`src/rtl/reqrsp_pkg.sv`:
```
// Shared request/response types: atomic memory operation encoding.
package reqrsp_pkg;

    typedef enum logic [3:0] {
        AMONone = 4'h0,
        AMOSwap = 4'h1,
        AMOAdd  = 4'h2,
        AMOAnd  = 4'h3,
        AMOOr   = 4'h4,
        AMOXor  = 4'h5,
        AMOMax  = 4'h6,
        AMOMaxu = 4'h7,
        AMOMin  = 4'h8,
        AMOMinu = 4'h9,
        AMOLR   = 4'hA,
        AMOSC   = 4'hB
    } amo_op_e;

endpackage

```
`src/rtl/fifo_v3.sv`:
```
// Non-fall-through FIFO: a pushed word is first visible on data_o the cycle after the push.
module fifo_v3 #(
    parameter int unsigned DATA_WIDTH = 32,
    parameter int unsigned DEPTH      = 2
) (
    input  logic                  clk_i,
    input  logic                  rst_i,
    input  logic                  push_i,
    input  logic [DATA_WIDTH-1:0] data_i,
    input  logic                  pop_i,
    output logic [DATA_WIDTH-1:0] data_o,
    output logic                  empty_o
);

    localparam int unsigned PtrW = (DEPTH > 1) ? $clog2(DEPTH) : 1;
    localparam int unsigned CntW = $clog2(DEPTH + 1);
    localparam logic [PtrW-1:0] LastPtr = PtrW'(DEPTH - 1);
    localparam logic [CntW-1:0] FullCnt = CntW'(DEPTH);

    logic [DATA_WIDTH-1:0] mem_q [DEPTH];
    logic [PtrW-1:0]       wr_ptr_q, wr_ptr_d;
    logic [PtrW-1:0]       rd_ptr_q, rd_ptr_d;
    logic [CntW-1:0]       cnt_q, cnt_d;
    logic                  full, do_push, do_pop;

    assign full    = (cnt_q == FullCnt);
    assign empty_o = (cnt_q == '0);
    assign do_push = push_i & ~full;
    assign do_pop  = pop_i & ~empty_o;
    assign data_o  = mem_q[rd_ptr_q];

    // NOTE: every variable assigned in always_comb gets a default first, so no path infers a latch.
    always_comb begin
        wr_ptr_d = wr_ptr_q;
        rd_ptr_d = rd_ptr_q;
        cnt_d    = cnt_q;
        if (do_push) wr_ptr_d = (wr_ptr_q == LastPtr) ? '0 : wr_ptr_q + PtrW'(1);
        if (do_pop)  rd_ptr_d = (rd_ptr_q == LastPtr) ? '0 : rd_ptr_q + PtrW'(1);
        case ({do_push, do_pop})
            2'b10:   cnt_d = cnt_q + CntW'(1);
            2'b01:   cnt_d = cnt_q - CntW'(1);
            default: cnt_d = cnt_q;
        endcase
    end

    // NOTE: sequential state uses non-blocking assignments so every register samples pre-edge values.
    always_ff @(posedge clk_i) begin
        if (rst_i) begin
            wr_ptr_q <= '0;
            rd_ptr_q <= '0;
            cnt_q    <= '0;
        end else begin
            wr_ptr_q <= wr_ptr_d;
            rd_ptr_q <= rd_ptr_d;
            cnt_q    <= cnt_d;
        end
    end

    // NOTE: storage is deliberately not reset; cnt_q alone says which entries are meaningful.
    always_ff @(posedge clk_i) begin
        if (do_push) mem_q[wr_ptr_q] <= data_i;
    end

endmodule

```
`src/rtl/reqrsp_mem_bridge.sv`:
```
// Credit-limited bridge from a req/rsp port to a fixed-latency memory.
// Define REQRSP_MEM_BRIDGE_AMO_EN to forward atomics; otherwise they issue as plain reads.
module reqrsp_mem_bridge
    import reqrsp_pkg::*;
#(
    parameter  int unsigned AddrWidth  = 32,
    parameter  int unsigned DataWidth  = 64,
    parameter  int unsigned MemLatency = 1,
    parameter  int unsigned RspDepth   = 2,
    localparam int unsigned StrbWidth  = DataWidth / 8,
    localparam int unsigned CntWidth   = $clog2(RspDepth + 1)
) (
    input  logic                 clk_i,
    input  logic                 rst_i,
    input  logic [AddrWidth-1:0] req_q_addr_i,
    input  logic                 req_q_write_i,
    input  amo_op_e              req_q_amo_i,
    input  logic [DataWidth-1:0] req_q_data_i,
    input  logic [StrbWidth-1:0] req_q_strb_i,
    input  logic                 req_q_valid_i,
    output logic                 req_q_ready_o,
    output logic [DataWidth-1:0] rsp_p_data_o,
    output logic                 rsp_p_valid_o,
    input  logic                 rsp_p_ready_i,
    output logic [AddrWidth-1:0] mem_q_addr_o,
    output logic                 mem_q_write_o,
    output amo_op_e              mem_q_amo_o,
    output logic [DataWidth-1:0] mem_q_data_o,
    output logic [StrbWidth-1:0] mem_q_strb_o,
    output logic                 mem_q_valid_o,
    input  logic                 mem_q_ready_i,
    input  logic [DataWidth-1:0] mem_p_data_i,
    output logic [CntWidth-1:0]  outstanding_o
);

    localparam logic [CntWidth-1:0] MaxOutstanding = CntWidth'(RspDepth);

    logic [CntWidth-1:0]   outstanding_q, outstanding_d;
    logic [MemLatency-1:0] inflight_q, inflight_d;
    logic                  credit, q_hs, p_hs, fifo_empty;

    // Credit comes only from the registered count: a pop this cycle does not free a slot until next cycle.
    assign credit        = rst_i | (outstanding_q < MaxOutstanding);
    assign mem_q_valid_o = req_q_valid_i & credit;
    assign req_q_ready_o = mem_q_ready_i & credit;
    assign q_hs          = req_q_valid_i & req_q_ready_o;

    assign rsp_p_valid_o = ~rst_i & ~fifo_empty;
    assign p_hs          = rsp_p_valid_o & rsp_p_ready_i;
    assign outstanding_o = rst_i ? '0 : outstanding_q;

    always_comb begin
        mem_q_addr_o = req_q_addr_i;
        mem_q_data_o = req_q_data_i;
        mem_q_strb_o = req_q_strb_i;
`ifdef REQRSP_MEM_BRIDGE_AMO_EN
        mem_q_amo_o   = req_q_amo_i;
        mem_q_write_o = req_q_write_i;
`else
        mem_q_amo_o   = AMONone;
        mem_q_write_o = req_q_write_i & (req_q_amo_i == AMONone);
`endif
    end

    always_comb begin
        inflight_d    = '0;
        inflight_d[0] = q_hs;
        for (int i = 1; i < int'(MemLatency); i++) begin
            inflight_d[i] = inflight_q[i-1];
        end
        case ({q_hs, p_hs})
            2'b10:   outstanding_d = outstanding_q + CntWidth'(1);
            2'b01:   outstanding_d = outstanding_q - CntWidth'(1);
            default: outstanding_d = outstanding_q;
        endcase
    end

    always_ff @(posedge clk_i) begin
        if (rst_i) begin
            inflight_q    <= '0;
            outstanding_q <= '0;
        end else begin
            inflight_q    <= inflight_d;
            outstanding_q <= outstanding_d;
        end
    end

    // The last in-flight stage marks the cycle the memory drives its response.
    fifo_v3 #(
        .DATA_WIDTH (DataWidth),
        .DEPTH      (RspDepth)
    ) i_rsp_fifo (
        .clk_i   (clk_i),
        .rst_i   (rst_i),
        .push_i  (inflight_q[MemLatency-1]),
        .data_i  (mem_p_data_i),
        .pop_i   (p_hs),
        .data_o  (rsp_p_data_o),
        .empty_o (fifo_empty)
    );

endmodule

```
`config.mk`:
```
export PLATFORM = asap7
export DESIGN_NAME = reqrsp_mem_bridge
export DESIGN_NICKNAME = d
export VERILOG_FILES = /design/src/rtl/reqrsp_pkg.sv /design/src/rtl/fifo_v3.sv /design/src/rtl/reqrsp_mem_bridge.sv
export SDC_FILE = /design/constraint.sdc
export NUM_CORES = 1
export LEC_CHECK = 0
export BUFFER_PORTS_ARGS = -buffer_cell BUFx2_ASAP7_75t_R
export CAP_MARGIN = 25
export CORE_MARGIN = 1.2
export CORE_UTILIZATION = 44
export CORNER = BC
export DETAILED_ROUTE_END_ITERATION = 8
export GPL_ROUTABILITY_DRIVEN = 0
export PLACE_DENSITY = 0.79
export SLEW_MARGIN = 20
export SYNTH_ARGS = -nofsm -noshare
export SYNTH_HDL_FRONTEND = slang
export SYNTH_SLANG_ARGS = --single-unit
export TNS_END_PERCENT = 100
```
`constraint.sdc`:
```
# times in ps, capacitances in fF
create_clock -name clk_i -period 162 [get_ports clk_i]
set_clock_uncertainty 10 [all_clocks]
set_input_delay 8.1 -clock clk_i [delete_from_list [all_inputs] [get_ports clk_i]]
set_output_delay 8.1 -clock clk_i [all_outputs]
set_load 2 [all_outputs]
```
* After elaboration in Yosys (flattened, before gate mapping)
Memory sizes are Yosys's and may differ from the RTL's. A register that Yosys moved wholly into a read port is not among the register bits.
Index checks and enable logic that the tools add are counted.
** Operators by class
- Muxes and demuxes :: 9
- Div/mod/pow operators :: 0
- Shifts and indexed selects :: 0
- Bitwise gates (word level) :: 12
- $mul :: 0
- Magnitude comparators :: 1
- $add $sub $neg :: 6
- Reductions and logical operators :: 4
- Equal/unequal tests :: 5
** Operators by type and width (number)
- $and A1 B1 Y1 :: 8
- $pmux W2 S2 :: 2
- $eq A2 B2 Y1 const B :: 3
- $mux W1 :: 6
- $add A2 B1 Y2 const B :: 2
- $eq A2 B1 Y1 const B :: 2
- $logic_not A4 Y1 :: 1
- $reduce_bool A2 Y1 :: 2
- $sub A2 B1 Y2 const B :: 2
- $not A1 Y1 :: 3
- $add A1 B1 Y1 const B :: 2
- $logic_not A2 Y1 :: 1
- $lt A2 B2 Y1 const B :: 1
- $mux W2 :: 1
- $or A1 B1 Y1 :: 1
** Storage, ports and cells
- Memories kept :: 1
- Logic and storage cells :: 43
- Bits in writable memories :: 128
- Register bits after elaboration :: 7
- ROM bits :: 0
- Bits in latches :: 0
** Memories
- i_rsp_fifo.mem_q :: depth 2, bits a word 64, read ports 1, clocked after Yosys merged registers in 1, write ports 1, line fifo_v3.sv:20 : logic [DATA_WIDTH-1:0] mem_q [DEPTH];

* Logic depth before layout (Yosys ltp)
Gate-level depths: netlist of the first run.
- Depth after elaboration :: 7
- Depth in mapped cells :: 7

* Hierarchy
From an unflattened synthesis of the first run, not the netlist that was laid out.
** Unflattened totals
- Cells, all modules :: 787
- Area, all modules :: 97.861 um2
** By module, submodules not included
- fifo_v3 :: sequential area each 38.783 um2, cells each 652, instances 1, area each 86.634 um2
- reqrsp_mem_bridge :: sequential area each 0.875 um2, cells each 135, instances 1, area each 11.227 um2

* Least setup slack after synthesis of the first run
OpenSTA, ideal clock, no wires.
- Path type :: register -> register
- Start point :: reg i_rsp_fifo.cnt_q[0]
- End point :: mem i_rsp_fifo.mem_q[0][0] in the netlist's numbering
- Required time :: 137.0 ps
- Cell stages (with the launch flop) :: 8
- Path slack :: -1.4 ps
- Buffers on the path :: 3
- Arrival :: 138.4 ps
- Setup time :: 15.0 ps
- Cells stage by stage :: DFFHQNx1 > BUFx6f > INVx3 > OA211x2 > BUFx12f > BUFx12f > NOR2x1 > AO21x2
** Between the ends
- Word-level cells in the longest chain between the ends :: 5
** Ends and longest elaborated chain
- start: declaration :: line fifo_v3.sv:23 : logic [CntW-1:0] cnt_q, cnt_d;
- start signal: assignment :: line fifo_v3.sv:55 : cnt_q <= cnt_d;
- $eq A2 B2 Y1 :: line fifo_v3.sv:26 : assign full = (cnt_q == FullCnt);
- $not A1 Y1 :: line fifo_v3.sv:28 : assign do_push = push_i & ~full;
- $and A1 B1 Y1 :: line fifo_v3.sv:28
- $mux W1 :: line fifo_v3.sv:61 : if (do_push) mem_q[wr_ptr_q] <= data_i;
- $mux W1 (implied by the code) :: line fifo_v3.sv:61
- end: declaration :: line fifo_v3.sv:20
No other way between the ends.

==> PnR_summary.wiki, run 1 <==
{| class="wikitable"
! Metric !! Value
|-
| Status || complete, but fails checks
|-
| Violated checks || negative setup slack
|-
| Part of the power in registers || 0.404
|-
| Via count of the routed design || 8208
|-
| Routed vias/inst || 6.148
|-
| Largest fanout of any net on the critical path || 15
|-
| Synthesized area divided by synthesized cell count || 0.1231 µm²
|-
| Hpwl dp || 1.203 mm
|-
| Clk sink count || 136
|-
| Top cell type by total area after synthesis || DFFHQNx1_ASAP7_75t_R
|-
| Count of maximum capacitance violations || 0
|-
| Power per standard cell area || 33510 nW/µm²
|-
| Type of element capturing the critical path || output port
|-
| Inserted Diodes || 0
|-
| Chip height || 17.19 µm
|-
| Area of the core || 214.9 µm²
|-
| Max Clk Rate || 4.490 GHz
|-
| Clk buf depth || 2
|-
| Portion of the post-synthesis area used by sequential elements || 0.4119
|-
| Global-route wire length before repair || 3.168 mm
|-
| Worst Reg2Reg Path Length in Cells || 7
|-
| CP Class || reg2out
|-
| Net switching power figure || 1.405 mW
|-
| Setup WS post-layout || -60.74 ps
|-
| Max VDD drop || 13.20 mV
|-
| Remaining max-slew budget at the tightest pin || 0.8597
|-
| WHS Endpoint || i_rsp_fifo.mem_q[1][63]
|-
| HP Start || mem_p_data_i[63]
|-
| Tightest Hold Check Type || in2reg
|-
| Mapped cell area || 96.27 µm²
|-
| Required time of the critical path || 144 ps
|-
| Portion of total power attributed to the clock network || 0.291
|-
| Count of mapped cells out of synthesis || 782
|-
| DRC errors left || 0
|-
| Register bit total from synthesis || 136
|-
| Floorplan die area || 295.5 µm²
|-
| Setup repair after global routing missed its margin || true
|-
| Cell chosen for the clock root || BUFx4_ASAP7_75t_R
|-
| Share of total power consumed by net switching || 0.2859
|-
| Portion of synthesized cell area occupied by the leading cell type || 0.4119
|-
| Cell variety after synth || 26
|-
| Number of warnings issued by yosys || 1
|-
| Startpoint of the most critical register-to-register path || i_rsp_fifo.cnt_q[0]
|-
| Final Max Slew Viols || 0
|-
| # port buffers || 143
|-
| Worst-margin pin slew || 44.90 ps
|-
| Internal Dissipation || 3.510 mW
|-
| Count of boundary I/O pins || 356
|-
| Most repeated cell in the gate-level netlist after synthesis || DFFHQNx1_ASAP7_75t_R
|-
| Maximum number of pins on one net before global-route repair || 18
|-
| Ratio of cells with drive above 1 in the final layout || 0.7017
|-
| # H-tree levels || 4
|-
| Chip Width || 17.19 µm
|-
| Cell with the largest stage delay on the worst path || DFFHQNx3_ASAP7_75t_R
|-
| Critical Path, Cell by Cell || BUFx6f -> BUFx12f -> NAND2x1 -> OA21x2 -> BUFx2
|-
| Critical Path Source Type || flip-flop
|-
| Hold Path Stages || 6
|-
| Initial DRT Pass Iterations || 4
|-
| Area growth from synthesis to final layout || 52.35%
|-
| Final Core Density || 0.6824
|-
| Crit path largest cell delay || 51 ps
|-
| Per-cell routed wire length || 1.927 µm
|-
| Leading post-synthesis cells by instance count || 136 x DFFHQNx1_ASAP7_75t_R, 131 x NOR2x1_ASAP7_75t_R, 124 x BUFx2_ASAP7_75t_R, 77 x AO21x2_ASAP7_75t_R, 70 x INVx1_ASAP7_75t_R
|-
| Total global-route track usage || 0.08083
|-
| Post-detailed-route count of antenna-violating nets || 0
|-
| Final nets || 1392
|-
| Reg2Reg Setup Slack || -17 ps
|-
| Number of buffers inserted during clock tree synthesis || 17
|-
| Via count of the first global-routing pass || 6894
|-
| Area contributors post-synth || DFFHQNx1_ASAP7_75t_R 41%, NOR2x1_ASAP7_75t_R 12%, BUFx2_ASAP7_75t_R 9.4%
|-
| Leakage power || 102.0 nW
|-
| Proportion of power drawn by combinational gates || 0.305
|-
| Most used DFF post-synth || DFFHQNx1_ASAP7_75t_R
|-
| Effective utilization at floorplan || 0.4479
|-
| Final Hold Fails || 0
|-
| Period Utilization, post-route || 1.375
|-
| Total negative slack for setup checks || -4419 ps
|-
| Total global routing overflow || 0
|-
| Final routed wirelength across all metal layers || 2.572 mm
|-
| Crit path DAT || 205 ps
|-
| Clock-pin slew on the worst setup and hold paths || 12 ps
|-
| Count of final setup violators || 183
|-
| Clock tree from TritonCTS || built
|-
| Share of async-settable or async-resettable flops after synthesis || 0
|-
| Violation count after the first detailed-routing iteration || 143
|-
| Std-Cell Rows || 54
|-
| Worst r2r dst || i_rsp_fifo.mem_q[0][53]
|-
| Setup slack after placement || -6.130 ps
|-
| Clock latency at the later pin of the worst-skew pair || 61 ps
|-
| Post-layout minimum cycle time || 222.7 ps
|}
==> timing repair <==
item                                    4_1_cts  5_1_grt
gates resized for setup                      43      158
cloned                                        8       13
endpoints found under the hold margin       136       82
endpoints found under the setup margin       97      189
hold buffers                                196      139
setup buffers                                11       10
pin swaps                                     3        4
==> routing by layer <==
metal,track usage,routed length [µm],vias up
M7,0,0,-
M3,0.1643,1377,416
M4,0.03060,215,257
M2,0.1650,841,4264
M5,0.03063,126,56
M6,0.006484,10,0
M1,-,-,3215
==> stage by stage <==
stage	hold slack (ps)	instance area [µm²]	std cells	total power, mW
floorplan	-1.214	96.75	785	2.887
global placement	6.241	101.6	927	3.066
detailed placement	6.241	101.6	927	3.077
CTS	-47.89	125.0	1173	4.598
global route	1.089	146.7	1335	5.032
finish	3.176	146.7	1335	4.915
==> flip-flops by register name, summed over array words and instances (netlist names), named ones only <==
| signal | cells |
|---|---|
| i_rsp_fifo.cnt_q | 2 |
| i_rsp_fifo.mem_q | 128 |
| i_rsp_fifo.rd_ptr_q | 1 |
| i_rsp_fifo.wr_ptr_q | 1 |
| inflight_q | 1 |
| outstanding_q | 2 |
==> cell usage in the layout (no fill, tap or decap), drive strengths merged <==
master / count
OR3: 2
DFFHQN: 136
CKINVDC: 1
AND2: 4
TIELO: 4
NOR2: 131
BUF: 584
XNOR2: 2
XOR2: 1
AOI211: 1
AO21: 132
AND4: 1
AOI21: 4
OR2: 1
AND3: 2
OA211: 4
NAND2: 67
OR5: 1
OA21: 68
INV: 81
==> power groups by stage <==
stage | Combinational, mW | Clock, mW | Sequential, mW
6_report | 1.50 | 1.43 | 1.99
5_1_grt | 1.56 | 1.47 | 2.00
4_1_cts | 1.26 | 1.43 | 1.90
3_5_place_dp | 1.14 | 0 | 1.94
3_3_place_gp | 1.13 | 0 | 1.94
2_1_floorplan | 0.964 | 0 | 1.92
==> worst max path at each step <==
| stage | startpoint | to | slack (ps) | depth (start not counted) |
|---|---|---|---|---|
| 6_report | flip-flop | rsp_p_data_o[44] | -61 | 5 |
| 3_5_place_dp | inflight_q | i_rsp_fifo.mem_q[1][2] | -6 | 5 |
| 4_1_cts | flip-flop | rsp_p_data_o[6] | -55 | 5 |
| 2_1_floorplan | i_rsp_fifo.cnt_q[0] | i_rsp_fifo.mem_q[0][0] | -1 | 7 |
| 3_3_place_gp | i_rsp_fifo.wr_ptr_q | i_rsp_fifo.mem_q[1][45] | -3 | 5 |
| 5_1_grt | flip-flop | rsp_p_data_o[9] | -64 | 5 |
==> logic make-up after synthesis <==
logic type | Yosys count | synth area share
xor gates and xnor gates | 3 | 0.004998
other | 1 | 0.0004543
and+or+nand+nor | 209 | 0.1904
AOI/OAI and AO/OA | 208 | 0.2140
buffers and inverters | 225 | 0.1783
DFF | 136 | 0.4119
==> area by class of cell <==
cell class,count,area (µm²)
well taps,108,3.149
flip-flops and latches,136,39.70
inverters,72,3.193
multi-input cells,421,45.71
tie cells,4,0.1750
clock inverters,10,1.152
repair buffers,562,48.93
clock buffers,22,4.666
fillers,794,68.26
==> critical path, delay by kind of cell, from the launching register on <==
family | cells | cell delay [ps]
buffers and inverters | 3 | 54
DFF | 1 | 51
AOI/OAI and AO/OA | 1 | 17
and+or+nand+nor | 1 | 10
Note: power is estimated with default switching activity, not from simulation.
==> run 2, diff against run 1 <==
CORE_MARGIN = 2   (was 1.2)
CORE_UTILIZATION = 40   (was 44)
PLACE_DENSITY = 0.73   (was 0.79)
==> run 2 against run 1 <==
The flow still finishes with violations (negative setup slack). Final area is 1.0% lower. First-iteration DRC count is 0.70% higher. Sequential power about the same. Global-route usage decreased by 1.9 points. Critical path depth unchanged. Final cell count about the same. Wire length shrank 3.1%. Largest cell class unchanged. Highest routed layer unchanged.
==> PnR_summary.wiki, run 2 (same netlist as run 1, synthesis figures left out) <==
{| class="wikitable"
! Metric !! Value
|-
| Final Core Density || 0.6218 (-0.06065)
|-
| Net switching power figure || 1.355 mW (-3.6%)
|-
| Leakage power || 99.57 nW (-2.4%)
|-
| Final worst hold slack || 6.241 ps (+3.065 ps)
|-
| # port buffers || 143 (unchanged)
|-
| Area of placed instances || 102.5 µm² (+0.83%)
|-
| Tightest Hold Check Type || in2out
|-
| Internal Dissipation || 3.585 mW (+2.1%)
|-
| Most used cells in the layout excluding fill and tap cells || 471 x BUFx2_ASAP7_75t_R, 133 x DFFHQNx1_ASAP7_75t_R, 99 x NOR2x2_ASAP7_75t_R
|-
| Final Hold Fails || 0 (unchanged)
|-
| Per-cell routed wire length || 1.868 µm (-3.0%)
|-
| Crit path DAT || 202 ps (-3 ps)
|-
| Design Power || 4.940 mW (+0.50%)
|-
| Total global-route track usage || 0.06153 (-0.01929)
|-
| Effective utilization at floorplan || 0.4123 (-0.03563)
|-
| Count of final setup violators || 193 (+5.5%)
|-
| Reg with most FFs || i_rsp_fifo.mem_q
|-
| Inserted Diodes || 0 (unchanged)
|-
| Count of maximum capacitance violations || 0 (unchanged)
|-
| Reg2Reg Setup Slack || -11 ps (+6 ps)
|-
| Worst-margin pin slew || 47.18 ps (+2.276 ps)
|-
| Max VDD drop || 11.47 mV (-13%)
|-
| Type of element capturing the critical path || output port
|-
| Final nets || 1388 (-0.29%)
|-
| Number of buffers inserted during clock tree synthesis || 17 (unchanged)
|-
| Std-Cell Rows || 56 (+3.7%)
|-
| Global-route wire length before repair || 3.111 mm (-1.8%)
|-
| Setup repair after global routing missed its margin || true
|-
| Setup slack after placement || -3.186 ps (+2.943 ps)
|-
| Startpoint of the most critical register-to-register path || inflight_q
|-
| Clock tree from TritonCTS || built
|-
| Post-detailed-route count of antenna-violating nets || 0 (unchanged)
|-
| # H-tree levels || 4 (unchanged)
|-
| Clk buf depth || 2 (unchanged)
|-
| M3 layer usage reported by global route || 0.1187 (-0.04559)
|-
| Largest fanout of any net on the critical path || 8 (-7)
|-
| Part of the power in registers || 0.401 (-0.003)
|-
| Clk sink count || 136 (unchanged)
|-
| Total negative slack for setup checks || -4211 ps (+207.7 ps)
|-
| Critical Path Source Type || flip-flop
|-
| M2 track demand over resource in global routing || 0.1236 (-0.04147)
|-
| Commonest non-fill, non-tap cell in the layout || BUFx2_ASAP7_75t_R
|-
| Initial DRT Pass Iterations || 4 (unchanged)
|-
| Floorplan die area || 380.8 µm² (+29%)
|-
| Power per standard cell area || 34020 nW/µm² (+1.5%)
|-
| Number of cells in the design after placement || 938 (+1.2%)
|-
| Hold Path Stages || 0 (-6)
|-
| Critical Path, Cell by Cell || BUFx6f -> BUFx3 -> NAND2x1 -> OA21x2 -> BUFx2
|-
| Worst Reg2Reg Path Length in Cells || 6 (-1)
|-
| Remaining max-slew budget at the tightest pin || 0.8526 (-0.007114)
|-
| Proportion of power drawn by combinational gates || 0.298 (-0.007)
|-
| Period Utilization, post-route || 1.357 (-0.01807)
|-
| Cell with the largest stage delay on the worst path || DFFHQNx3_ASAP7_75t_R
|-
| Final routed wirelength across all metal layers || 2.492 mm (-3.1%)
|-
| Final-layout fill cell count || 891 (+12%)
|-
| Count of boundary I/O pins || 356 (unchanged)
|-
| Non-filler instance count after layout || 1334 (-0.075%)
|-
| Violated checks || negative setup slack
|-
| Registers with the most flip-flops || i_rsp_fifo.mem_q (128), i_rsp_fifo.cnt_q (2), outstanding_q (2)
|-
| Setup WS post-layout || -57.81 ps (+2.927 ps)
|-
| Required time of the critical path || 144 ps (about the same)
|-
| Storage cell area || 39.72 µm² (about the same)
|-
| Flip-flop count of the largest register after layout || 128 (unchanged)
|-
| Share of total power consumed by net switching || 0.2743 (-0.01161)
|-
| Max Clk Rate || 4.549 GHz (+1.3%)
|-
| Crit path largest cell delay || 52 ps (about the same)
|-
| DRC errors left || 0 (unchanged)
|-
| Worst r2r dst || i_rsp_fifo.mem_q[0][62]
|-
| Chip Width || 19.51 µm (+14%)
|-
| Peak-usage layer in the global routing report || M2
|-
| Clock-pin slew on the worst setup and hold paths || 12 ps (about the same)
|-
| Destination of the critical timing path || rsp_p_data_o[29]
|-
| Via count of the routed design || 7992 (-2.6%)
|-
| Routed vias/inst || 5.991 (-2.6%)
|-
| Ratio of cells with drive above 1 in the final layout || 0.6956 (-0.006130)
|-
| Violation count after the first detailed-routing iteration || 144 (+0.70%)
|-
| Final Max Slew Viols || 0 (unchanged)
|-
| Clock latency at the later pin of the worst-skew pair || 62 ps (about the same)
|-
| Combined area of the multi-input logic cells || 45.18 µm² (-1.1%)
|-
| Final cell area excluding filler cells || 145.2 µm² (-1.0%)
|-
| Portion of total power attributed to the clock network || 0.301 (+0.010)
|-
| Area growth from synthesis to final layout || 50.81%
|-
| Hpwl dp || 1.346 mm (+12%)
|-
| Maximum number of pins on one net before global-route repair || 17 (-1)
|-
| CP Class || reg2out
|-
| Post-layout minimum cycle time || 219.8 ps (-2.927 ps)
|-
| Status || complete, but fails checks
|-
| Via count of the first global-routing pass || 6561 (-4.8%)
|-
| Area of the core || 233.5 µm² (+8.6%)
|-
| Global Route M4 Usage || 0.03572 (+0.005121)
|-
| Total global routing overflow || 0 (unchanged)
|-
| Chip height || 19.51 µm (+14%)
|-
| Cell chosen for the clock root || BUFx4_ASAP7_75t_R
|}
run 2: cell types whose count changed in the layout (fill, tap and decap cells not counted), sizes merged:
cell     delta
INV         -3
CKINVDC     -1
OA211       -1
run 2: what timing repair did:
action,4_1_cts,5_1_grt
pin swaps,1,4
gates resized for setup,13,168
endpoints found under the hold margin,136,86
setup buffers,3,3
gates cloned,0,21
endpoints found under the setup margin,69,173
hold buffers,195,145
run 2: critical path: cells and delay by family (launching register included):
| family | cells | cell delay (ps) |
|---|---|---|
| AND/OR/NAND/NOR | 1 | 11 |
| AO/OA/AOI/OAI | 1 | 18 |
| flip-flops | 1 | 52 |
| buffers and inverters | 3 | 56 |
run 2: how the worst min path moves through the flow:
stage                           from                      to  slack (ps)
floorplan              mem_q_ready_i              inflight_q          -1
CTS                  mem_p_data_i[9]  i_rsp_fifo.mem_q[0][9]         -49
finish              req_q_data_i[47]        mem_q_data_o[47]           6
global placement     req_q_addr_i[0]         mem_q_addr_o[0]           6
detailed placement   req_q_addr_i[0]         mem_q_addr_o[0]           6
global route           rsp_p_ready_i     i_rsp_fifo.cnt_q[1]           5
run 2: cell type report:
cell class                 count  share of cell area
inverter                      72             0.02199
timing repair buffer         559              0.3294
tap                          112             0.02249
multi-input combinational    420              0.3112
tie                            4            0.001205
clock buffer                  25             0.03645
clock inverter                 6            0.003716
sequential                   136              0.2735
run 2: power groups by stage:
stage               clock (mW)  sequential (mW)  combinational [mW]
floorplan                    0             1.92               0.964
finish                    1.49             1.98                1.47
CTS                       1.50             1.90                1.26
detailed placement           0             1.94                1.14
global placement             0             1.94                1.13
global route              1.54             1.99                1.54
run 2: routing by layer:
metal	part of all wire	wire length, µm	up-vias
M1	-	-	3203
M2	0.34	838	4083
M3	0.51	1268	420
M4	0.10	256	236
M5	0.048	120	50
M6	0.0032	8	0
M7	0	0	-
==> run 3, diff against run 2 <==
PLACE_DENSITY = 0.7   (was 0.73)
clock period = 240 ps   (was 162 ps; I/O delays follow)
==> run 3 against run 2 <==
The run now ends clean. Hold slack got worse by 3.9 ps. Clock power shrank 25%. Utilization down 5.9 points. Combinational power is 36% lower. Clock-buffer cell count fell by 2. Final cell count fell by 3.4%. First-iteration DRC count shrank 15%. Wire length down 14%. Largest cell class is now sequential cells. Largest power group unchanged.
==> PnR_summary.wiki, run 3 (same netlist as run 1, synthesis figures left out) <==
{| class="wikitable"
! Metric !! Value
|-
| Status || finished clean
|-
| Cells resized by post-CTS repair || 0 (-13)
|-
| Part of the power in registers || 0.382 (-0.019)
|-
| Tightest Hold Check Type || in2reg
|-
| Chip Width || 19.51 µm (unchanged)
|-
| Final Max Slew Viols || 0 (unchanged)
|-
| Final Hold Fails || 0 (unchanged)
|-
| Post-layout minimum cycle time || 228.5 ps
|-
| Cell chosen for the clock root || BUFx4_ASAP7_75t_R
|-
| Type of element capturing the critical path || output port
|-
| Via count of the first global-routing pass || 6462 (-1.5%)
|-
| # H-tree levels || 4 (unchanged)
|-
| Power per standard cell area || 25510 nW/µm² (-25%)
|-
| Clk buf depth || 2 (unchanged)
|-
| Final nets || 1341 (-3.4%)
|-
| Reg with most FFs || i_rsp_fifo.mem_q
|-
| Number of buffers inserted during clock tree synthesis || 17 (unchanged)
|-
| Design Power || 3.352 mW (-32%)
|-
| Net switching power figure || 892.1 µW (-34%)
|-
| Clk sink count || 136 (unchanged)
|-
| Post-detailed-route count of antenna-violating nets || 0 (unchanged)
|-
| Share of total power consumed by net switching || 0.2661 (-0.008186)
|-
| Per-cell routed wire length || 1.661 µm (-11%)
|-
| Internal Dissipation || 2.460 mW (-31%)
|-
| Floorplan die area || 380.8 µm² (unchanged)
|-
| Inserted Diodes || 0 (unchanged)
|-
| Total global-route track usage || 0.06176 (+0.0002284)
|-
| Area of the core || 233.5 µm² (unchanged)
|-
| Largest fanout of any net on the critical path || 13 (+5)
|-
| Violation count after the first detailed-routing iteration || 122 (-15%)
|-
| Routed vias/inst || 5.714 (-4.6%)
|-
| Crit path DAT || 207 ps (+5 ps)
|-
| Std-Cell Rows || 56 (unchanged)
|-
| CP Class || reg2out
|-
| Most used cells in the layout excluding fill and tap cells || 478 x BUFx2_ASAP7_75t_R, 135 x DFFHQNx1_ASAP7_75t_R, 131 x NOR2x1_ASAP7_75t_R
|-
| Total global routing overflow || 0 (unchanged)
|-
| Remaining max-slew budget at the tightest pin || 0.7711 (-0.08150)
|-
| # port buffers || 143 (unchanged)
|-
| Count of maximum capacitance violations || 0 (unchanged)
|-
| Flip-flop count of the largest register after layout || 128 (unchanged)
|-
| Chip height || 19.51 µm (unchanged)
|-
| Count of boundary I/O pins || 356 (unchanged)
|-
| Registers with the most flip-flops || i_rsp_fifo.mem_q (128), i_rsp_fifo.cnt_q (2), outstanding_q (2)
|-
| Total negative slack for setup checks || 0 ps (+4211 ps)
|-
| Commonest non-fill, non-tap cell in the layout || BUFx2_ASAP7_75t_R
|-
| Leakage power || 82.62 nW (-17%)
|-
| Final routed wirelength across all metal layers || 2.140 mm (-14%)
|-
| Portion of total power attributed to the clock network || 0.335 (+0.034)
|-
| Setup repair after global routing missed its margin || false
|-
| Period Utilization, post-route || 0.9521
|-
| Area growth from synthesis to final layout || 36.48%
|-
| Critical Path Source Type || flip-flop
|-
| Worst Reg2Reg Path Length in Cells || 6 (unchanged)
|-
| Ratio of cells with drive above 1 in the final layout || 0.5978 (-0.09779)
|-
| Required time of the critical path || 218 ps (+74 ps)
|-
| Clock-pin slew on the worst setup and hold paths || 13 ps (about the same)
|-
| Global-route wire length before repair || 3.117 mm (+0.19%)
|-
| Via count of the routed design || 7359 (-7.9%)
|-
| DRC errors left || 0 (unchanged)
|-
| Area of placed instances || 99.51 µm² (-2.9%)
|-
| Max VDD drop || 8.203 mV (-29%)
|-
| Maximum number of pins on one net before global-route repair || 39 (+22)
|-
| Clock latency at the later pin of the worst-skew pair || 62 ps (about the same)
|-
| Worst-margin pin slew || 73.26 ps (+26.08 ps)
|-
| Final cell area excluding filler cells || 131.4 µm² (-9.5%)
|-
| Clock tree from TritonCTS || built
|-
| Hpwl dp || 1.359 mm (+0.96%)
|-
| Count of final setup violators || 0 (-100%)
|-
| Hold Path Stages || 6 (+6)
|-
| Initial DRT Pass Iterations || 4 (unchanged)
|-
| Max Clk Rate || 4.376 GHz
|-
| Effective utilization at floorplan || 0.4123 (unchanged)
|-
| Proportion of power drawn by combinational gates || 0.282 (-0.016)
|}
-- run 3: worst max-delay path: stages (launching register included) --
cell                  delay, ps
DFFHQNx3_ASAP7_75t_R         53
BUFx6f_ASAP7_75t_R           18
BUFx3_ASAP7_75t_R            24
NAND2x1_ASAP7_75t_R          12
OA21x2_ASAP7_75t_R           17
BUFx2_ASAP7_75t_R            16
-- run 3: per-stage QoR --
step                utilization  hold slack [ps]  worst slack (ps)  instances
floorplan                     -            2.686             76.57        785
global placement         0.4261            14.04             45.45        918
detailed placement       0.4261            14.04             41.66        918
CTS                      0.5170           -46.00             2.383       1143
global route             0.5627            1.164             2.195       1288
finish                   0.5627            2.327             11.49       1288
-- run 3: cell type report --
| type | count | area, µm² |
|---|---|---|
| repair buffers | 512 | 38.58 |
| inverters | 72 | 3.193 |
| flip-flops and latches | 136 | 39.69 |
| multi-input cells | 420 | 39.41 |
| tie cells | 4 | 0.1750 |
| clock inverters | 9 | 1.414 |
| clock buffers | 23 | 5.672 |
| fillers | 1087 | 102.1 |
| well taps | 112 | 3.266 |
-- run 3: worst paths after layout --
kind | start | slack [ps] | endpoint
worst max-delay path | flip-flop | 11 | rsp_p_data_o[28]
worst min register to register | i_rsp_fifo.mem_q[1][38] | 41 | i_rsp_fifo.mem_q[1][38]
worst min-delay path | rsp_p_ready_i | 2 | i_rsp_fifo.cnt_q[0]
worst max register to register | i_rsp_fifo.cnt_q[0] | 33 | i_rsp_fifo.mem_q[1][19]
-- run 3: power by group through the flow --
stage | Combinational, mW | Sequential [mW] | Clock (mW)
after floorplan | 0.648 | 1.30 | 0
after global placement | 0.755 | 1.31 | 0
after detailed placement | 0.759 | 1.31 | 0
after CTS | 0.882 | 1.28 | 1.14
after global routing | 0.995 | 1.29 | 1.16
final | 0.946 | 1.28 | 1.12
-- run 3: what timing repair did --
action                                  4_1_cts  5_1_grt
setup buffers                                 1        2
endpoints found under the setup margin       58       18
cloned                                        0        0
hold buffers                                192      143
hold endpoints to repair                    136      105
-- run 3: metal layers --
metal / vias to the layer above / GRT usage / wire length, µm
M4: 220 / 0.03845 / 256
M7: - / 0 / 0
M6: 0 / 0.004890 / 10
M2: 3618 / 0.1226 / 766
M3: 355 / 0.1151 / 988
M5: 56 / 0.02570 / 118
M1: 3110 / - / -
